Note: the PDK is modified. The flow below ran on ASAP7 with modified .lib files, in which the cells' delays, pin capacitances and power were randomly rescaled. The results are therefore not those of the original ASAP7. The other PDK files (.lef, .gds, wire RC) are unchanged.

`config.mk`:
```
export PLATFORM = asap7
export DESIGN_NAME = if_fetch_stage
export DESIGN_NICKNAME = d
export VERILOG_FILES = /design/src/rtl/if_fetch_stage.sv
export SDC_FILE = /design/constraint.sdc
export NUM_CORES = 1
export LEC_CHECK = 0
export BUFFER_PORTS_ARGS = -buffer_cell BUFx4_ASAP7_75t_R
export CORE_MARGIN = 3
export CORE_UTILIZATION = 60
export CORNER = TC
export DETAILED_ROUTE_END_ITERATION = 6
export MAX_ROUTING_LAYER = M5
export PLACE_DENSITY = 0.95
export SLEW_MARGIN = 20
export SYNTH_ARGS = -nofsm -noshare
export SYNTH_HDL_FRONTEND = slang
export SYNTH_SLANG_ARGS = --single-unit
export TC_NLDM_LIB_FILES = /design/modified/asap7sc7p5t_AO_RVT_TT_nldm_211120.lib /design/modified/asap7sc7p5t_INVBUF_RVT_TT_nldm_220122.lib /design/modified/asap7sc7p5t_OA_RVT_TT_nldm_211120.lib /design/modified/asap7sc7p5t_SIMPLE_RVT_TT_nldm_211120.lib /design/modified/asap7sc7p5t_SEQ_RVT_TT_nldm_220123.lib
```
`constraint.sdc`:
```
# times in ps, capacitances in fF
create_clock -name clk -period 4670 [get_ports clk]
set_input_delay 467 -clock clk [delete_from_list [all_inputs] [get_ports clk]]
set_output_delay 467 -clock clk [all_outputs]
set_load 1 [all_outputs]
```
`src/rtl/if_fetch_stage.sv`:
```
// Instruction-fetch stage: PC register, imem req/ready fetch, jump/branch redirect and a one-entry skid buffer.
// Optional exception redirect to EXC_VECTOR (with epc capture) is built when IF_EXC_VECTOR_EN is defined.
//
// state     | meaning
// ----------+-----------------------------------------------------------
// S_FETCH   | requesting pc_r, transfers feed if_id or the skid
// S_DISCARD | redirected with a request in flight; drop its response
// S_HOLD    | skid holds a fetched word while if_id is stalled
module if_fetch_stage #(
    parameter logic [31:0] RESET_PC   = 32'h0000_0000,
    parameter logic [31:0] EXC_VECTOR = 32'h0000_0180
) (
    input  logic        clk,
    input  logic        reset,
    input  logic        pc_write,
    input  logic        jump,
    input  logic [31:0] jump_target,
    input  logic        branch_taken,
    input  logic [31:0] branch_target,
`ifdef IF_EXC_VECTOR_EN
    input  logic        exc_req,
    output logic [31:0] epc,
`endif
    output logic        imem_req,
    output logic [31:0] imem_addr,
    input  logic        imem_ready,
    input  logic [31:0] imem_rdata,
    output logic [31:0] pc,
    output logic [31:0] pc_4,
    output logic [31:0] instr,
    output logic        if_valid,
    output logic        if_flush
);

    typedef enum logic [1:0] {
        S_FETCH   = 2'd0,
        S_DISCARD = 2'd1,
        S_HOLD    = 2'd2
    } state_e;

    state_e      state_q, state_d;
    logic [31:0] pc_r_q, pc_r_d;
    logic [31:0] stale_addr_q, stale_addr_d;
    logic [31:0] skid_pc_q, skid_pc_d;
    logic [31:0] skid_instr_q, skid_instr_d;
    logic [31:0] pc_q, pc_d;
    logic [31:0] pc_4_q, pc_4_d;
    logic [31:0] instr_q, instr_d;
    logic        valid_q, valid_d;
    logic        flush_q, flush_d;
`ifdef IF_EXC_VECTOR_EN
    logic [31:0] epc_q, epc_d;
`endif

    logic        exc_hit;
    logic        redirect;
    logic [31:0] target_raw;
    logic [31:0] target;
    logic        xfer;
    logic [31:0] pc_r_inc;

`ifdef IF_EXC_VECTOR_EN
    assign exc_hit = exc_req;
`else
    assign exc_hit = 1'b0;
`endif

    assign redirect   = exc_hit | jump | branch_taken;
    assign target_raw = exc_hit ? EXC_VECTOR : (jump ? jump_target : branch_target);
    assign target     = target_raw & ~32'h3;
    assign pc_r_inc   = pc_r_q + 32'd4;

    // reset gates the request so nothing is issued while the stage is held in reset
    assign imem_req  = ~reset & (state_q != S_HOLD);
    assign imem_addr = (state_q == S_DISCARD) ? stale_addr_q : pc_r_q;
    assign xfer      = imem_req & imem_ready;

    always_comb begin
        state_d      = state_q;
        pc_r_d       = pc_r_q;
        stale_addr_d = stale_addr_q;
        skid_pc_d    = skid_pc_q;
        skid_instr_d = skid_instr_q;
        pc_d         = pc_q;
        pc_4_d       = pc_4_q;
        instr_d      = instr_q;
        valid_d      = valid_q;
        flush_d      = 1'b0;
`ifdef IF_EXC_VECTOR_EN
        epc_d        = epc_q;
`endif

        if (redirect) begin
            pc_r_d       = target;
            pc_d         = 32'h0;
            pc_4_d       = 32'h0;
            instr_d      = 32'h0;
            valid_d      = 1'b0;
            flush_d      = 1'b1;
            skid_pc_d    = 32'h0;
            skid_instr_d = 32'h0;
`ifdef IF_EXC_VECTOR_EN
            if (exc_hit) begin
                epc_d = pc_r_q;
            end
`endif
            case (state_q)
                S_FETCH: begin
                    // a word landing this cycle is simply dropped; only an open request needs draining
                    if (!xfer) begin
                        state_d      = S_DISCARD;
                        stale_addr_d = pc_r_q;
                    end
                end
                S_DISCARD: begin
                    if (xfer) begin
                        state_d = S_FETCH;
                    end
                end
                default: state_d = S_FETCH;
            endcase
        end else begin
            case (state_q)
                S_FETCH: begin
                    if (xfer) begin
                        pc_r_d = pc_r_inc;
                        if (pc_write) begin
                            pc_d    = pc_r_q;
                            pc_4_d  = pc_r_inc;
                            instr_d = imem_rdata;
                            valid_d = 1'b1;
                        end else begin
                            skid_pc_d    = pc_r_q;
                            skid_instr_d = imem_rdata;
                            state_d      = S_HOLD;
                        end
                    end else if (pc_write) begin
                        valid_d = 1'b0;
                    end
                end
                S_HOLD: begin
                    if (pc_write) begin
                        pc_d    = skid_pc_q;
                        pc_4_d  = skid_pc_q + 32'd4;
                        instr_d = skid_instr_q;
                        valid_d = 1'b1;
                        state_d = S_FETCH;
                    end
                end
                S_DISCARD: begin
                    if (xfer) begin
                        state_d = S_FETCH;
                    end
                end
                default: state_d = S_FETCH;
            endcase
        end
    end

    always_ff @(posedge clk or posedge reset) begin
        if (reset) begin
            state_q      <= S_FETCH;
            pc_r_q       <= RESET_PC;
            stale_addr_q <= 32'h0;
            skid_pc_q    <= 32'h0;
            skid_instr_q <= 32'h0;
            pc_q         <= 32'h0;
            pc_4_q       <= 32'h0;
            instr_q      <= 32'h0;
            valid_q      <= 1'b0;
            flush_q      <= 1'b0;
`ifdef IF_EXC_VECTOR_EN
            epc_q        <= 32'h0;
`endif
        end else begin
            state_q      <= state_d;
            pc_r_q       <= pc_r_d;
            stale_addr_q <= stale_addr_d;
            skid_pc_q    <= skid_pc_d;
            skid_instr_q <= skid_instr_d;
            pc_q         <= pc_d;
            pc_4_q       <= pc_4_d;
            instr_q      <= instr_d;
            valid_q      <= valid_d;
            flush_q      <= flush_d;
`ifdef IF_EXC_VECTOR_EN
            epc_q        <= epc_d;
`endif
        end
    end

    assign pc       = pc_q;
    assign pc_4     = pc_4_q;
    assign instr    = instr_q;
    assign if_valid = valid_q;
    assign if_flush = flush_q;
`ifdef IF_EXC_VECTOR_EN
    assign epc      = epc_q;
`endif

endmodule
```
`asap7_excerpts/config.mk`:
```
# Some lines of asap7/config.mk
# The design's config.mk overrides what is set with ?=.
export DONT_USE_CELLS          = *x1p*_ASAP7* *xp*_ASAP7*
export DONT_USE_CELLS          += SDF* ICG*
export PLACE_DENSITY ?= 0.60
export MIN_ROUTING_LAYER       ?= M2
export MIN_CLK_ROUTING_LAYER   ?= M4
export MAX_ROUTING_LAYER       ?= M7
```
`asap7_excerpts/tech.lef`:
```
# Some lines of asap7/lef/asap7_tech_1x_201209.lef
LAYER M1
  TYPE ROUTING ;
  DIRECTION VERTICAL ;
  PITCH 0.036 ;
  WIDTH 0.018 ;
END M1
LAYER M2
  TYPE ROUTING ;
  DIRECTION HORIZONTAL ;
  WIDTH 0.018 ;
  PITCH 0.045 0.036 ;
END M2
LAYER M3
  TYPE ROUTING ;
  DIRECTION VERTICAL ;
  PITCH 0.036 ;
  WIDTH 0.018 ;
END M3
LAYER M4
  TYPE ROUTING ;
  DIRECTION HORIZONTAL ;
  PITCH 0.048 ;
  WIDTH 0.024 ;
END M4
LAYER M5
  TYPE ROUTING ;
  DIRECTION VERTICAL ;
  PITCH 0.048 ;
  WIDTH 0.024 ;
END M5
LAYER M6
  TYPE ROUTING ;
  DIRECTION HORIZONTAL ;
  PITCH 0.064 ;
  WIDTH 0.032 ;
END M6
LAYER M7
  TYPE ROUTING ;
  DIRECTION VERTICAL ;
  PITCH 0.064 ;
  WIDTH 0.032 ;
  TYPE ROUTING ;
  DIRECTION VERTICAL ;
END M7
# Some lines of asap7/lef/asap7sc7p5t_28_R_1x_220121a.lef
SITE asap7sc7p5t
  CLASS CORE ;
  SIZE 0.054 BY 0.270 ;
END asap7sc7p5t
```
`asap7_excerpts/setRC.tcl`:
```
# Some lines of asap7/setRC.tcl
# Resistance in kohm and capacitance in fF, per um of wire. Final timing uses extracted values instead.
set_layer_rc -layer M2 -resistance 4.62311E-02 -capacitance 1.84542E-01
set_layer_rc -layer M3 -resistance 3.63251E-02 -capacitance 1.53955E-01
set_layer_rc -layer M4 -resistance 2.03083E-02 -capacitance 1.89434E-01
set_layer_rc -layer M5 -resistance 1.93005E-02 -capacitance 1.71593E-01
set_layer_rc -layer M6 -resistance 1.18619E-02 -capacitance 1.76146E-01
set_layer_rc -layer M7 -resistance 1.25311E-02 -capacitance 1.47030E-01
set_wire_rc -signal -resistance 3.23151E-02 -capacitance 1.73323E-01
set_wire_rc -clock -resistance 5.13971E-02 -capacitance 1.44549E-01
```
`asap7_excerpts/modified/cells.lib`:
```
/* Modified .lib (not the original ASAP7 values) */
/* An excerpt, not the whole library; the values are the modified ones that the flow read. It holds,
   for a selection of cell families, the type with the most instances after synthesis of run 1. It
   also covers part of the worst setup path after synthesis of run 1. Some of that path's arcs have
   their delay table, with only the index points near the path's slews and loads. The other tables
   are samples, cut to their first index points. All files have the units and conditions of the
   first. Everything else is left out. */
/* /design/modified/asap7sc7p5t_AO_RVT_TT_nldm_211120.lib (modified) */
library (asap7sc7p5t_AO_RVT_TT_nldm_211120) {
  delay_model : table_lookup;
  capacitive_load_unit (1,ff);
  leakage_power_unit : "1pW";
  time_unit : "1ps";
  voltage_unit : "1V";
  input_threshold_pct_fall : 50;
  input_threshold_pct_rise : 50;
  nom_voltage : 0.7;
  output_threshold_pct_fall : 50;
  output_threshold_pct_rise : 50;
  slew_lower_threshold_pct_fall : 10;
  slew_lower_threshold_pct_rise : 10;
  slew_upper_threshold_pct_fall : 90;
  slew_upper_threshold_pct_rise : 90;
  lu_table_template (delay_template_7x7_x1) {
    variable_1 : input_net_transition;
    variable_2 : total_output_net_capacitance;
  }
  power_lut_template (power_template_7x7_x1) {
    variable_1 : input_transition_time;
    variable_2 : total_output_net_capacitance;
  }
  cell (AO21x1_ASAP7_75t_R) {
    area : 0.08748;
    leakage_power () {
      value : 155.306;
    }
    pin (Y) {
      direction : output;
      function : "(A1 * A2) + (B)";
      max_capacitance : 46.08;
      timing () {
        related_pin : "A1";
        timing_sense : positive_unate;
        timing_type : combinational;
        cell_rise (delay_template_7x7_x1) {
          index_1 ("5, 10, 20");
          index_2 ("0.72, 1.44");
          values ( \
            "20.6991, 24.7617", \
            "22.0744, 26.1352", \
            "24.6009, 28.6659" \
          );
        }
      }
      internal_power () {
        related_pin : "B";
        when : "(!A1 * !A2)";
        rise_power (power_template_7x7_x1) {
          index_1 ("5, 10");
          index_2 ("0.72, 1.44, 2.88");
          values ( \
            "0.104104, 0.10828, 0.111698", \
            "0.0998194, 0.103759, 0.107303" \
          );
        }
      }
    }
    pin (A1) {
      direction : input;
      capacitance : 0.617188;
    }
    pin (A2) {
      direction : input;
      capacitance : 0.632722;
    }
    pin (B) {
      direction : input;
      capacitance : 0.633518;
    }
  }
}
/* /design/modified/asap7sc7p5t_INVBUF_RVT_TT_nldm_220122.lib (modified) */
library (asap7sc7p5t_INVBUF_RVT_TT_nldm_211120) {
  lu_table_template (delay_template_7x7_x1) {
    variable_1 : input_net_transition;
    variable_2 : total_output_net_capacitance;
  }
  cell (BUFx2_ASAP7_75t_R) {
    area : 0.0729;
    leakage_power () {
      value : 169.168;
    }
    pin (Y) {
      direction : output;
      function : "A";
      max_capacitance : 92.16;
      timing () {
        related_pin : "A";
        timing_sense : positive_unate;
        timing_type : combinational;
        cell_rise (delay_template_7x7_x1) {
          index_1 ("5, 10, 20");
          index_2 ("1.44, 2.88, 5.76");
          values ( \
            "22.1094, 26.4382, 34.2385", \
            "24.4303, 28.6681, 36.6114", \
            "28.6479, 32.9143, 40.6803" \
          );
        }
      }
    }
    pin (A) {
      direction : input;
      capacitance : 0.566336;
    }
  }
  cell (INVx1_ASAP7_75t_R) {
    area : 0.04374;
    leakage_power () {
      value : 69.576;
    }
    pin (Y) {
      direction : output;
      function : "!A";
      max_capacitance : 46.08;
      timing () {
        related_pin : "A";
        timing_sense : negative_unate;
        timing_type : combinational;
        cell_rise (delay_template_7x7_x1) {
          index_1 ("5, 10");
          index_2 ("23.04, 46.08");
          values ( \
            "169.252, 330.797", \
            "172.258, 333.796" \
          );
        }
      }
    }
    pin (A) {
      direction : input;
      capacitance : 0.52074;
    }
  }
}
/* /design/modified/asap7sc7p5t_OA_RVT_TT_nldm_211120.lib (modified) */
library (asap7sc7p5t_OA_RVT_TT_nldm_211120) {
  lu_table_template (delay_template_7x7_x1) {
    variable_1 : input_net_transition;
    variable_2 : total_output_net_capacitance;
  }
  cell (OAI22x1_ASAP7_75t_R) {
    area : 0.1458;
    leakage_power () {
      value : 365.964;
    }
    pin (Y) {
      direction : output;
      function : "(!A1 * !A2) + (!B1 * !B2)";
      max_capacitance : 46.08;
      timing () {
        related_pin : "A1";
        timing_sense : negative_unate;
        timing_type : combinational;
        cell_rise (delay_template_7x7_x1) {
          index_1 ("5, 10");
          index_2 ("0.72, 1.44");
          values ( \
            "14.6602, 18.857", \
            "16.4288, 20.6381" \
          );
        }
      }
    }
    pin (A1) {
      direction : input;
      capacitance : 1.20941;
    }
    pin (A2) {
      direction : input;
      capacitance : 1.36527;
    }
    pin (B1) {
      direction : input;
      capacitance : 1.10599;
    }
    pin (B2) {
      direction : input;
      capacitance : 1.26762;
    }
  }
}
/* /design/modified/asap7sc7p5t_SIMPLE_RVT_TT_nldm_211120.lib (modified) */
library (asap7sc7p5t_SIMPLE_RVT_TT_nldm_211120) {
  lu_table_template (delay_template_7x7_x1) {
    variable_1 : input_net_transition;
    variable_2 : total_output_net_capacitance;
  }
  power_lut_template (power_template_7x7_x1) {
    variable_1 : input_transition_time;
    variable_2 : total_output_net_capacitance;
  }
  cell (AND2x2_ASAP7_75t_R) {
    area : 0.08748;
    pin (Y) {
      direction : output;
      function : "(A * B)";
      max_capacitance : 92.16;
      timing () {
        related_pin : "A";
        timing_sense : positive_unate;
        timing_type : combinational;
        cell_rise (delay_template_7x7_x1) {
          index_1 ("160, 320");
          index_2 ("1.44, 2.88, 5.76");
          values ( \
            "65.3037, 71.844, 82.6084", \
            "79.5879, 86.7906, 98.1629" \
          );
        }
      }
    }
    pin (A) {
      direction : input;
      capacitance : 0.536492;
    }
    pin (B) {
      direction : input;
      capacitance : 0.584217;
    }
  }
  cell (AND3x1_ASAP7_75t_R) {
    area : 0.08748;
    leakage_power () {
      value : 108.821;
    }
    pin (Y) {
      direction : output;
      function : "(A * B * C)";
      max_capacitance : 46.08;
      internal_power () {
        related_pin : "C";
        rise_power (power_template_7x7_x1) {
          index_1 ("5, 10, 20");
          index_2 ("0.72, 1.44");
          values ( \
            "0.0749968, 0.0782683", \
            "0.0725306, 0.0756522", \
            "0.0688948, 0.071727" \
          );
        }
      }
    }
    pin (A) {
      direction : input;
      capacitance : 0.654628;
    }
    pin (B) {
      direction : input;
      capacitance : 0.613847;
    }
    pin (C) {
      direction : input;
      capacitance : 0.613042;
    }
  }
  cell (NAND2x1_ASAP7_75t_R) {
    area : 0.08748;
    leakage_power () {
      value : 125.905;
    }
    pin (Y) {
      direction : output;
      function : "(!A) + (!B)";
      max_capacitance : 46.08;
      timing () {
        related_pin : "A";
        timing_sense : negative_unate;
        timing_type : combinational;
        cell_rise (delay_template_7x7_x1) {
          index_1 ("5, 10, 20");
          index_2 ("0.72, 1.44");
          values ( \
            "14.1129, 18.1442", \
            "16.4458, 20.6094", \
            "21.421, 25.5061" \
          );
        }
      }
    }
    pin (A) {
      direction : input;
      capacitance : 0.990183;
    }
    pin (B) {
      direction : input;
      capacitance : 0.990331;
    }
  }
  cell (NOR2x1_ASAP7_75t_R) {
    area : 0.08748;
    leakage_power () {
      value : 154.278;
    }
    pin (Y) {
      direction : output;
      function : "(!A * !B)";
      max_capacitance : 46.08;
      timing () {
        related_pin : "A";
        timing_sense : negative_unate;
        timing_type : combinational;
        cell_rise (delay_template_7x7_x1) {
          index_1 ("5, 10, 20");
          index_2 ("0.72, 1.44, 2.88");
          values ( \
            "15.5735, 20.2814, 29.5559", \
            "18.0966, 22.8416, 32.1643", \
            "22.1024, 27.3824, 36.7552" \
          );
        }
      }
    }
    pin (A) {
      direction : input;
      capacitance : 1.05143;
    }
    pin (B) {
      direction : input;
      capacitance : 1.06804;
    }
  }
  cell (OR3x1_ASAP7_75t_R) {
    area : 0.08748;
    leakage_power () {
      value : 182.755;
    }
    pin (Y) {
      direction : output;
      function : "(A) + (B) + (C)";
      max_capacitance : 46.08;
      timing () {
        related_pin : "A";
        timing_sense : positive_unate;
        timing_type : combinational;
        cell_rise (delay_template_7x7_x1) {
          index_1 ("5, 10, 20");
          index_2 ("0.72, 1.44");
          values ( \
            "13.0386, 16.0377", \
            "14.6808, 17.6742", \
            "17.4983, 20.499" \
          );
        }
      }
    }
    pin (A) {
      direction : input;
      capacitance : 0.567849;
    }
    pin (B) {
      direction : input;
      capacitance : 0.53094;
    }
    pin (C) {
      direction : input;
      capacitance : 0.531214;
    }
  }
  cell (TIEHIx1_ASAP7_75t_R) {
    area : 0.04374;
    leakage_power () {
      value : 1.06974;
    }
    pin (H) {
      direction : output;
      function : "1";
    }
  }
  cell (XOR2x2_ASAP7_75t_R) {
    area : 0.16038;
    leakage_power () {
      value : 275.189;
    }
    pin (Y) {
      direction : output;
      function : "(A * !B) + (!A * B)";
      max_capacitance : 92.16;
      timing () {
        related_pin : "A";
        timing_sense : positive_unate;
        timing_type : combinational;
        when : "!B";
        cell_rise (delay_template_7x7_x1) {
          index_1 ("5, 10");
          index_2 ("1.44, 2.88");
          values ( \
            "23.2933, 27.2437", \
            "24.5131, 28.4608" \
          );
        }
      }
    }
    pin (A) {
      direction : input;
      capacitance : 1.00371;
    }
    pin (B) {
      direction : input;
      capacitance : 1.05951;
    }
  }
}
/* /design/modified/asap7sc7p5t_SEQ_RVT_TT_nldm_220123.lib (modified) */
library (asap7sc7p5t_SEQ_RVT_TT_nldm_220123) {
  lu_table_template (delay_template_7x7) {
    variable_1 : input_net_transition;
    variable_2 : total_output_net_capacitance;
  }
  power_lut_template (passive_power_template_7x1) {
    variable_1 : input_transition_time;
  }
  cell (DFFASRHQNx1_ASAP7_75t_R) {
    area : 0.37908;
    leakage_power () {
      value : 548.255;
    }
    pin (QN) {
      direction : output;
      function : "IQN";
      max_capacitance : 46.08;
      timing () {
        related_pin : "CLK";
        timing_sense : non_unate;
        timing_type : rising_edge;
        cell_rise (delay_template_7x7) {
          index_1 ("5, 10");
          index_2 ("0.72, 1.44");
          values ( \
            "88.7248, 97.6976", \
            "91.7085, 100.678" \
          );
        }
      }
    }
    pin (CLK) {
      direction : input;
      capacitance : 0.435125;
      internal_power () {
        when : "(!D * !RESETN * !SETN * !QN)";
        rise_power (passive_power_template_7x1) {
          index_1 ("5, 10, 20");
          values ( \
            "0.152198, 0.150542, 0.14776" \
          );
        }
      }
    }
    pin (D) {
      direction : input;
      capacitance : 0.527978;
    }
    pin (RESETN) {
      direction : input;
      capacitance : 0.695403;
    }
    pin (SETN) {
      direction : input;
      capacitance : 1.01468;
    }
    ff (IQN,IQNN) {
      clear : "!SETN";
      clocked_on : "CLK";
      next_state : "!D";
      preset : "!RESETN";
    }
  }
}
```
Results with the modified .lib:
; Word-level counts from Yosys, hierarchy flattened
; Index checks and enable logic that the tools add are counted.
[word_totals]
in_bits = 102
mem_bits_rw = 0
register_bits = 228
elab_cells = 79
n_memories = 0
romBits = 0
latch_bits = 0
output_inout_bits = 131
[op_classes]
n_mul = 0
n_mux = 42
add_sub_neg = 2
eq_ne = 10
n_shift = 0
n_lt_le_gt_ge = 0
n_div = 0
reduce_logical = 10
bitwise = 5
[ops]
columns = op, n
row1 = two-way mux 32 bit, 25
row2 = case mux 32 bit (2 select lines), 3
row3 = adder 32 x 3 -> 32 bit (second input constant), 2
row4 = != test 3 bit (second input constant), 5
row5 = two-way mux 2 bit, 6
row6 = AND reduction 4 bit, 2
row7 = case mux 2 bit (3 select lines), 1
row8 = AND reduction 3 bit, 2
row9 = two-way mux 1 bit, 5
row10 = != test 4 bit (second input constant), 1
row11 = case mux 2 bit (2 select lines), 1
row12 = AND reduction 2 bit, 2
row13 = nonzero test 2 bit, 2
row14 = nonzero test 3 bit, 1
row15 = bitwise AND 1 bit, 2
row16 = equality test 2 x 1 -> 1 bit (second input constant), 1
row17 = equality test 2 bit (second input constant), 1
row18 = zero test 2 bit, 1
row19 = != test 2 x 1 -> 1 bit (second input constant), 1
row20 = != test 2 bit (second input constant), 1
row21 = inverter 1 bit, 2
row22 = case mux 1 bit (2 select lines), 1
row23 = bitwise OR 1 bit, 1

; Longest topological paths before layout
; Gate-level depths: netlist of run 1.
[logic_depth]
ltp_word = 6
ltp_mapped = 10

; Worst setup path before layout of run 1
; Ideal clock, no wire load.
[synth_path]
kind = input to output
startpoint = input port reset
endpoint = output port imem_req
arrival_ps = 1805.4
path_slack_ps = 2397.6
required_ps = 4203.0
n_path_buf = 0
cell_stages = 2
cell_sequence = INVx1 AND2x2
[synth_between]
elab_chain_len = 2
[synth_lines]
columns = item, line
row1 = from (decl), 14  ; input logic reset,
row2 = inverter 1 bit, 74  ; assign imem_req = ~reset & (state_q != S_HOLD);
row3 = bitwise AND 1 bit, 74
row4 = to (decl), 24  ; output logic imem_req,
; No other way between the ends.

; Final worst setup path of run 1
[layout_path]
startpoint = register state_q[1]
endpoint = output port imem_req
[layout_between]
elab_chain_len = 2
[layout_lines]
columns = item, line
row1 = from (decl), 41  ; state_e state_q, state_d;
row2 = from (signal assigned), 176  ; state_q <= state_d;
row3 = != test 2 bit, 74
row4 = bitwise AND 1 bit, 74
; No other way between the ends.

; Cells and area after synthesis of run 1, for the excerpt's cell types
[synth_cells_by_type]
columns = cell_type, n, total_area_um2
row1 = DFFASRHQNx1, 218, 82.639
row2 = AO21x1, 178, 15.571
row3 = INVx1, 144, 6.299
row4 = BUFx2, 121, 8.821
row5 = AND3x1, 108, 9.448
row6 = NAND2x1, 80, 6.998
row7 = AND2x2, 78, 6.823
row8 = OAI22x1, 37, 5.395
row9 = OR3x1, 36, 3.149
row10 = XOR2x2, 28, 4.491
row11 = NOR2x1, 5, 0.437
row12 = TIEHIx1, 1, 0.044
row13 = other types (22), 291, 33.753
row14 = all cells, 1325, 183.868

; Worst setup path after synthesis of run 1, arc by arc
; Ideal clock, no wire load.
[synth_launch]
kind = input to output
port_arrival_ps = 467.0
[synth_arcs]
columns = cell_type, arc, edges, input_slew_ps, fanout, load_cap_fF, arc_delay_ps
row1 = INVx1, A to Y, fall to rise, 0.0, 221, 153.36, 1080.0
row2 = AND2x2, A to Y, rise to rise, 2375.9, 1, 1.00, 258.3
[synth_capture]
arrival_ps = 1805.4
required_ps = 4203.0
path_slack_ps = 2397.6

Results with the modified .lib:
==> flow_summary.ini, run 1 <==
[sta]
period_needed_ps = 1209
rsz0062_at_grt = no
max_freq_mhz = 827
tightest_slew_ps = 252
fin_skew_ps = 10.6
layout_setup_ws_ps = 3461
slew_headroom_pct = 21.4
maxSlewViolCount = 0
tns_ps = 0
finalCritPeriodShare_pct = 25.9
hold_viol_final = 0
finalSetupViolations = 0

[floorplan]
initial_core_util_pct = 62.0
rows = 63
fp.dieH_um = 23.5
coreArea_um2 = 297
num_io_pins = 233
die_x_um = 23.5
dieArea_um2 = 552

[placed_design]
port_buffers = 222
hpwl_mm = 3.48
place_area_um2 = 210
post-place-ws_ps = 3556
place_congestion = 0.639

[setup_path]
cp_slowest_cell = INVx3
end_kind = primary output
cp_data_arrival_time_ps = 742
reg2reg_depth = 7
crit_chain = BUFx3, INVx3, NAND2x1, BUFx6f, AND2x2, BUFx4
worstSetupPathType = reg -> out
required_ps = 4203
rrSetupSlack_ps = 3860
worstSetupStartpointType = flip-flop
cp_slowest_stage_delay_ps = 141
r2r_start = state_q[1]
rr_endpoint = pc_4[22]
cp_max_fo = 78

[pwr]
leakagePower_nw = 240
internal_power_uw = 65.2
power.share.combinational_pct = 28.8
ir_drop_v = 0.000273
power_frac_seq_pct = 26.8
power-per-cell-area_nw_per_um2 = 472
swShare_pct = 37.1
clkPwrFrac_pct = 44.5
switchingPower_uw = 38.5

[logic_synthesis]
ys_types = 34
ys_ff_latch = 218
async_flop_share_pct = 100
yosys_warnings = 1
ys_seq_area_share_pct = 44.9
syn_area_um2 = 184
synth-main-ff-cell = DFFASRHQNx1
synth_area_per_cell_um2 = 0.139
syn_inst = 1325

[routing]
wl_m4_um = 907
drcViolationCount = 0
drtAntennaViolNets = 0
m3WireLength_mm = 2.28
wl_m2_mm = 1.51
viasPerCell = 7.77
dr.pass1.iters = 4
vias = 14200
drtIter0Drc = 383
wl_mm = 4.86
wl_per_cell_um = 2.67
top_layer = M5

[global_route]
grt_first_pass_wirelength_mm = 7.24
grt_pass1_vias = 12400
grt_overflow_total = 0
grt_max_degree = 113
track_usage_pct = 13.0

[hold_path]
min_path_type = reg -> reg
hold_path.startpoint = pc[2]
holdPathStages = 1
hold_end = pc[2]

[clock_network]
ctsResizeCount = 0
clock_path_buffers = 3
cts_setup_buffers = 0
cts_tree = done
insertion_delay_ps = 135
cts_root_buf = BUFx4
clk_pin_slew_ps = 22
holdBufCountCts = 0
cts_max_level = 1
clock-sinks = 218
numCtsBuffers = 25

[run]
maxCapViolCount = 0

[finish]
area_growth_pct = 19.8
finalNetCount = 1780
drive_above_1_share_pct = 27.8
final_area_um2 = 220
antenna_cells = 0

[outcome]
status = completed
-- cells in the mapped netlist (5+ instances only) --
master       number  area share (%)
XNOR2x2          19             1.7
NAND2x1          80             3.8
OAI21x1          23             1.5
AND3x1          108             5.1
OR4x1            17            0.94
AND4x1           30             1.7
AOI21x1          69             4.4
AND2x2           78             3.7
BUFx6f            8            0.63
OA211x2          13            0.82
XOR2x2           28             2.4
OA21x2           16            0.89
OR3x1            36             1.7
AO22x1           35             2.5
NOR2x1            5            0.24
INVx1           144             3.4
DFFASRHQNx1     218              45
OAI22x1          37             2.9
BUFx2           121             4.8
AO21x1          178             8.5
AO32x1           11            0.70
OR2x2            18            0.86
BUFx3            14            0.67
-- worst max-delay path by stage --
stage | start | to | slack (ps)
2_1_floorplan | reset | imem_req | 2398
3_3_place_gp | reset | imem_req | 3559
3_5_place_dp | reset | imem_req | 3556
4_1_cts | state_q[1] | imem_req | 3469
5_1_grt | state_q[1] | imem_req | 3437
6_report | state_q[1] | imem_req | 3461
-- state kept, by name (all words and copies together), names as in the netlist --
name          count
instr            32
skid_instr_q     32
pc               30
pc_4             30
pc_r_q           30
skid_pc_q        30
stale_addr_q     30
state_q           2
if_flush          1
if_valid          1
-- critical path, delay by kind of cell, from the launching register on --
kind	cells	cell delay, ps
buffers and inverters	4	337
AND/OR/NAND/NOR	2	144
flip-flops	1	99
-- cell families after synthesis --
| group | Yosys count | share of synthesized area (%) |
|---|---|---|
| other cells | 2 | 0.0476 |
| flops | 218 | 44.9 |
| simple gates | 378 | 18.5 |
| xor+xnor | 47 | 4.10 |
| compound gates | 390 | 22.8 |
| buf+inv | 290 | 9.68 |
-- power groups by stage --
stage | logic (mW) | registers [mW] | clock network, mW
2_1_floorplan | 0.0228 | 0.0257 | 0
3_3_place_gp | 0.0285 | 0.0282 | 0
3_5_place_dp | 0.0289 | 0.0283 | 0
4_1_cts | 0.0291 | 0.0277 | 0.0462
5_1_grt | 0.0314 | 0.0280 | 0.0481
6_report | 0.0299 | 0.0278 | 0.0462
-- cells in the final DEF, fill, tap and decap left out, drive strengths merged --
master,netlist,final
XOR2,28,28
NAND2,80,80
TIEHI,1,218
AND4,30,30
OR2,18,18
XNOR2,19,19
AO21,179,179
OR4,17,17
AO22,35,35
OAI21,23,23
AND3,108,108
OA21,16,16
TIELO,1,6
DFFASRHQN,218,218
INV,145,151
OA22,3,3
NOR2,5,5
AO221,4,4
OAI22,37,37
OR3,37,37
AO32,11,11
AOI21,69,69
AND2,78,78
BUF,145,287
NOR3,1,1
OA211,13,13
OR5,4,4
-- layout make-up --
| cell class | count | area [µm²] |
|---|---|---|
| well taps | 126 | 3.67 |
| tie cells | 224 | 9.80 |
| repair buffers | 249 | 27.5 |
| inverters | 145 | 6.47 |
| clock inverters | 6 | 0.350 |
| multi-input cells | 815 | 83.4 |
| clock buffers | 38 | 6.49 |
| fillers | 1280 | 76.4 |
| flip-flops and latches | 218 | 82.6 |
-- through the flow --
| step | utilization [%] | std cells | hold slack, ps | power (mW) |
|---|---|---|---|---|
| floorplan | - | 1547 | 95.5 | 0.0485 |
| global placement | 70.9 | 1767 | 99.3 | 0.0567 |
| detailed placement | 70.9 | 1767 | 101 | 0.0573 |
| CTS | 73.2 | 1811 | 99.7 | 0.103 |
| global route | 74.3 | 1821 | 103 | 0.108 |
| finish | 74.3 | 1821 | 98.9 | 0.104 |
-- layer usage --
layer	track usage [%]	vias to the layer above
M1	-	4940
M2	22.2	7638
M3	19.4	1386
M4	5.41	186
M5	1.97	0
M6	-	0
M7	-	-
(Power assumes the default switching activity.)
==> run 2, diff against run 1 <==
--- a/config.mk
+++ b/config.mk
@@ -7,11 +7,11 @@
 export LEC_CHECK = 0
 export BUFFER_PORTS_ARGS = -buffer_cell BUFx4_ASAP7_75t_R
 export CORE_MARGIN = 3
-export CORE_UTILIZATION = 60
+export CORE_UTILIZATION = 58
 export CORNER = TC
 export DETAILED_ROUTE_END_ITERATION = 6
 export MAX_ROUTING_LAYER = M5
-export PLACE_DENSITY = 0.95
+export PLACE_DENSITY = 0.94
 export SLEW_MARGIN = 20
 export SYNTH_ARGS = -nofsm -noshare
 export SYNTH_HDL_FRONTEND = slang
==> constraint.sdc (replaced) <==
# times in ps, capacitances in fF
create_clock -name clk -period 1140 [get_ports clk]
set_input_delay 114 -clock clk [delete_from_list [all_inputs] [get_ports clk]]
set_output_delay 114 -clock clk [all_outputs]
set_load 1 [all_outputs]
Results with the modified .lib:
==> run 2 against run 1 <==
Against the previous run: non-clock buffer count increased by 3; worst setup slack got worse by 3200 ps; global-route usage decreased by 0.32 points; critical endpoint is now imem_addr[25]; largest cell class unchanged; largest power group unchanged.
==> flow_summary.ini, run 2 (same netlist as run 1, synthesis figures left out) <==
[routing]
drtAntennaViolNets = 0
viasPerCell = 7.73
vias = 14100
dr.pass1.iters = 4
drcViolationCount = 0
wl_mm = 4.83
drtIter0Drc = 363
wl_per_cell_um = 2.64

[pwr]
leakagePower_nw = 238
p_total_uw = 415
power-per-cell-area_nw_per_um2 = 1890
ir_drop_v = 0.000958

[clock_network]
clock-sinks = 218
clk_pin_slew_ps = 22
insertion_delay_ps = 134
cts_max_level = 1
cts_root_buf = BUFx4
clock_path_buffers = 3
cts_tree = done
numCtsBuffers = 25

[setup_path]
r2r_start = state_q[1]
worstSetupPathType = reg -> out
reg2reg_depth = 8
rr_endpoint = pc_4[12]
end_kind = primary output
cp_data_arrival_time_ps = 753
worstSetupStartpointType = flip-flop
cp_max_fo = 35
rrSetupSlack_ps = 404
required_ps = 1026

[placed_design]
port_buffers = 222
hpwl_mm = 3.52
dpl.cell_count = 1774
place_congestion = 0.648

[hold_path]
min_path_type = in -> async

[sta]
tns_ps = 0
period_needed_ps = 867
finalCritPeriodShare_pct = 76.1
maxSlewViolCount = 0
slew_headroom_pct = 25.8
fin_skew_ps = 10.5
tightest_slew_ps = 237
finalSetupViolations = 0
hold_viol_final = 0
rsz0062_at_grt = no
max_freq_mhz = 1150
whs_ps = 7.29

[floorplan]
coreArea_um2 = 312
dieArea_um2 = 567
die_x_um = 23.8
fp.dieH_um = 23.8
num_io_pins = 233
initial_core_util_pct = 59.0
rows = 65

[finish]
finalNetCount = 1783
final_common_cell = BUFx4
instances_no_fill = 1827
antenna_cells = 0
post-route-util_pct = 70.3
area_growth_pct = 19.3
drive_above_1_share_pct = 27.8
layout_common_cells = BUFx4, DFFASRHQNx1, TIEHIx1

[run]
maxCapViolCount = 0

[global_route]
grt_overflow_total = 0
track_usage_pct = 12.7
grt_first_pass_wirelength_mm = 7.14
grt_pass1_vias = 12300
grt_max_degree = 101

[outcome]
status = completed
==> run 2: layout make-up <==
class                   count  area [µm²]
flip-flops and latches    218        82.6
inverters                 145        6.50
tie cells                 224        9.80
fillers                  1455        92.5
repair buffers            252        26.9
clock buffers              34        5.88
well taps                 130        3.79
multi-input cells         815        83.4
clock inverters             9       0.481
==> run 2: worst max-delay path, stage by stage, from the launching register on <==
cell and delay (ps):
DFFASRHQNx1 154, INVx3 126, NAND2x1 137, BUFx3 101, AOI21x1 27, BUFx4 50
==> run 2: timing repair <==
item,CTS,global route
hold buffers,0,4
hold endpoints to repair,0,4
gates resized for setup,0,0
endpoints found under the setup margin,0,0
setup buffers,0,0
==> run 2: where the power goes <==
group          internal [mW]  switching, mW  leakage [nW]
sequential            0.0958         0.0190          64.3
combinational         0.0596         0.0605           163
clock                  0.102         0.0781          10.6
total                  0.257          0.158           238
==> run 2: through the flow <==
| stage | cell area (µm²) | setup slack [ps] |
|---|---|---|
| finish | 219 | 273 |
| global route | 219 | 252 |
| CTS | 217 | 286 |
| detailed placement | 211 | 380 |
| global placement | 211 | 394 |
| floorplan | 194 | 70.6 |
==> run 2: per-layer routing <==
metal  up-vias  wire (µm)  global-route usage (%)
M1        4945          -                       -
M2        7666       1560                    22.2
M4         151        856                    4.62
M7           -          0                       -
M5           0        166                    2.03
M6           0          0                       -
M3        1365       2250                    18.9
==> run 2: how the worst max path moves through the flow <==
stage	from	to	slack, ps
3_3_place_gp	jump	pc[4]	394
2_1_floorplan	reset	skid_pc_q[13]	71
4_1_cts	state_q[0]	imem_addr[25]	286
3_5_place_dp	jump	pc[3]	380
5_1_grt	state_q[0]	imem_addr[25]	252
6_report	state_q[0]	imem_addr[25]	273
==> run 3, diff against run 2 <==
--- a/config.mk
+++ b/config.mk
@@ -7,11 +7,11 @@
 export LEC_CHECK = 0
 export BUFFER_PORTS_ARGS = -buffer_cell BUFx4_ASAP7_75t_R
 export CORE_MARGIN = 3
-export CORE_UTILIZATION = 58
+export CORE_UTILIZATION = 52
 export CORNER = TC
 export DETAILED_ROUTE_END_ITERATION = 6
 export MAX_ROUTING_LAYER = M5
-export PLACE_DENSITY = 0.94
+export PLACE_DENSITY = 0.9
 export SLEW_MARGIN = 20
 export SYNTH_ARGS = -nofsm -noshare
 export SYNTH_HDL_FRONTEND = slang
==> constraint.sdc (replaced) <==
# times in ps, capacitances in fF
create_clock -name clk -period 720 [get_ports clk]
set_input_delay 72 -clock clk [delete_from_list [all_inputs] [get_ports clk]]
set_output_delay 72 -clock clk [all_outputs]
set_load 1 [all_outputs]
Results with the modified .lib:
==> run 3 against run 2 <==
Against the previous run: clock skew decreased by 0.78 ps; clock-buffer cell count grew 5; first-iteration DRC count grew 7.4%; sequential power up 51%; via count increased by 1.8%; utilization is 4.5 points lower; power is 66% higher; sequential cell count did not move; critical path type unchanged; cell area increased by 3.3%; largest power group unchanged; cell count up 5.9%; highest routed layer unchanged.
==> flow_summary.ini, run 3 (same netlist as run 1, synthesis figures left out) <==
[outcome]
status = completed

[clock_network]
numCtsBuffers = 25
clk_pin_slew_ps = 22
cts_root_buf = BUFx4
cts_tree = done
cts_max_level = 1
clock-sinks = 218
clock_path_buffers = 3
insertion_delay_ps = 133
cts_setup_buffers = 0

[floorplan]
dieArea_um2 = 615
rows = 68
fp.dieH_um = 24.8
die_x_um = 24.8
initial_core_util_pct = 53.4
coreArea_um2 = 344
num_io_pins = 233

[finish]
antenna_cells = 0
finalNetCount = 1883
n_fill_cell = 1543
final_common_cell = BUFx4
instances_no_fill = 1935
area_growth_pct = 23.2
drive_above_1_share_pct = 32.0
layout_common_cells = BUFx4, DFFASRHQNx1, TIEHIx1

[pwr]
p_total_uw = 687
power.share.combinational_pct = 30.0
leakagePower_nw = 245
ir_drop_v = 0.00136
power-per-cell-area_nw_per_um2 = 3030
swShare_pct = 36.9
power_frac_seq_pct = 25.3
clkPwrFrac_pct = 44.7
internal_power_uw = 433
switchingPower_uw = 253

[setup_path]
rr_endpoint = skid_pc_q[29]
r2r_start = state_q[1]
cp_data_arrival_time_ps = 627
cp_slowest_stage_delay_ps = 119
worstSetupStartpointType = flip-flop
end_kind = primary output
cp_top_family = buffers and inverters
crit_buf_inv = 4
cp_max_fo = 54
crit_chain = INVx3, BUFx3, NAND2x1, BUFx5, AND2x2, BUFx4
rrSetupSlack_ps = 138
required_ps = 648
worstSetupPathType = reg -> out
reg2reg_depth = 5
cp_slowest_cell = DFFASRHQNx1

[routing]
m3WireLength_mm = 2.29
wl_mm = 4.97
drcViolationCount = 0
drtAntennaViolNets = 0
wl_m4_um = 954
drtIter0Drc = 390
dr.pass1.iters = 4
wl_per_cell_um = 2.57
wl_m2_mm = 1.58
viasPerCell = 7.43
vias = 14400

[sta]
finalSetupViolations = 0
fin_skew_ps = 9.73
maxSlewViolCount = 0
slew_headroom_pct = 24.0
tightest_slew_ps = 243
layout_setup_ws_ps = 20.7
finalCritPeriodShare_pct = 97.1
hold_viol_final = 0
max_freq_mhz = 1430
period_needed_ps = 699
tns_ps = 0
rsz0062_at_grt = no

[hold_path]
hold_end = pc_r_q[10]
min_path_type = in -> reg
hold_path.startpoint = branch_target[10]
holdPathStages = 4

[global_route]
grt_max_degree = 59
grt_first_pass_wirelength_mm = 7.48
track_usage_pct = 12.2
grt_overflow_total = 0
grt_pass1_vias = 12900

[placed_design]
hpwl_mm = 3.59
post-place-ws_ps = 137
port_buffers = 222
dpl.cell_count = 1800
place_congestion = 0.637

[run]
maxCapViolCount = 0
run 3: changes by cell type in the layout (fill, tap and decap cells not counted), moves of 2 or more:
cell | before | now
BUFx8 | 26 | 33
BUFx2 | 4 | 90
INVx1 | 148 | 145
BUFx3 | 17 | 36
BUFx10 | 5 | 3
BUFx24 | 2 | 0
BUFx16f | 2 | 0
run 3: worst min-delay path: cells and delay by family:
| kind | cells | cell delay [ps] |
|---|---|---|
| AOI/OAI and AO/OA | 2 | 53 |
| buffers and inverters | 2 | 41 |
run 3: layer usage:
| metal | vias to the layer above | global-route usage [%] | share of wire [%] |
|---|---|---|---|
| M1 | 5147 | - | - |
| M2 | 7771 | 21.2 | 32 |
| M3 | 1333 | 17.9 | 46 |
| M4 | 134 | 5.12 | 19 |
| M5 | 0 | 1.63 | 3.0 |
| M6 | 0 | - | 0 |
| M7 | - | - | 0 |
run 3: what timing repair did:
item                                    4_1_cts  5_1_grt
hold endpoints to repair                    100        4
hold buffers                                 86        4
resized for setup                             1        2
endpoints found under the setup margin        1        1
run 3: how the worst max path moves through the flow:
| stage | to | slack, ps | from | cells past startpoint |
|---|---|---|---|---|
| floorplan | skid_pc_q[13] | 31 | reset | 7 |
| global placement | imem_req | 144 | state_q[1] | 6 |
| detailed placement | imem_req | 137 | state_q[1] | 6 |
| CTS | imem_req | 0.5 | state_q[1] | 6 |
| global route | imem_req | 2 | state_q[1] | 6 |
| finish | imem_req | 21 | state_q[1] | 6 |
run 3: through the flow:
step	util, %	hold WS (ps)	cell area [µm²]
2_1_floorplan	-	75.9	194
3_3_place_gp	61.8	99.3	213
3_5_place_dp	61.8	101	213
4_1_cts	65.8	0.405	226
5_1_grt	65.9	-0.00830	227
6_report	65.9	7.48	227
run 3: final cells by class:
type                            instances  area (µm²)  share of cell area (%)
Multi-Input combinational cell        815        83.4                    36.8
Clock buffer                           39        6.69                    2.95
Sequential cell                       218        82.6                    36.5
Timing Repair Buffer                  352        32.9                    14.5
Tap cell                              136        3.97                    1.75
Clock inverter                          6       0.583                   0.257
Inverter                              145        6.58                    2.90
Tie cell                              224        9.80                    4.32
run 3: power groups by stage:
stage | logic (mW) | clock network [mW] | registers (mW)
detailed placement | 0.196 | 0 | 0.177
floorplan | 0.147 | 0 | 0.165
finish | 0.206 | 0.307 | 0.174
global placement | 0.194 | 0 | 0.177
CTS | 0.206 | 0.308 | 0.173
global route | 0.217 | 0.320 | 0.175
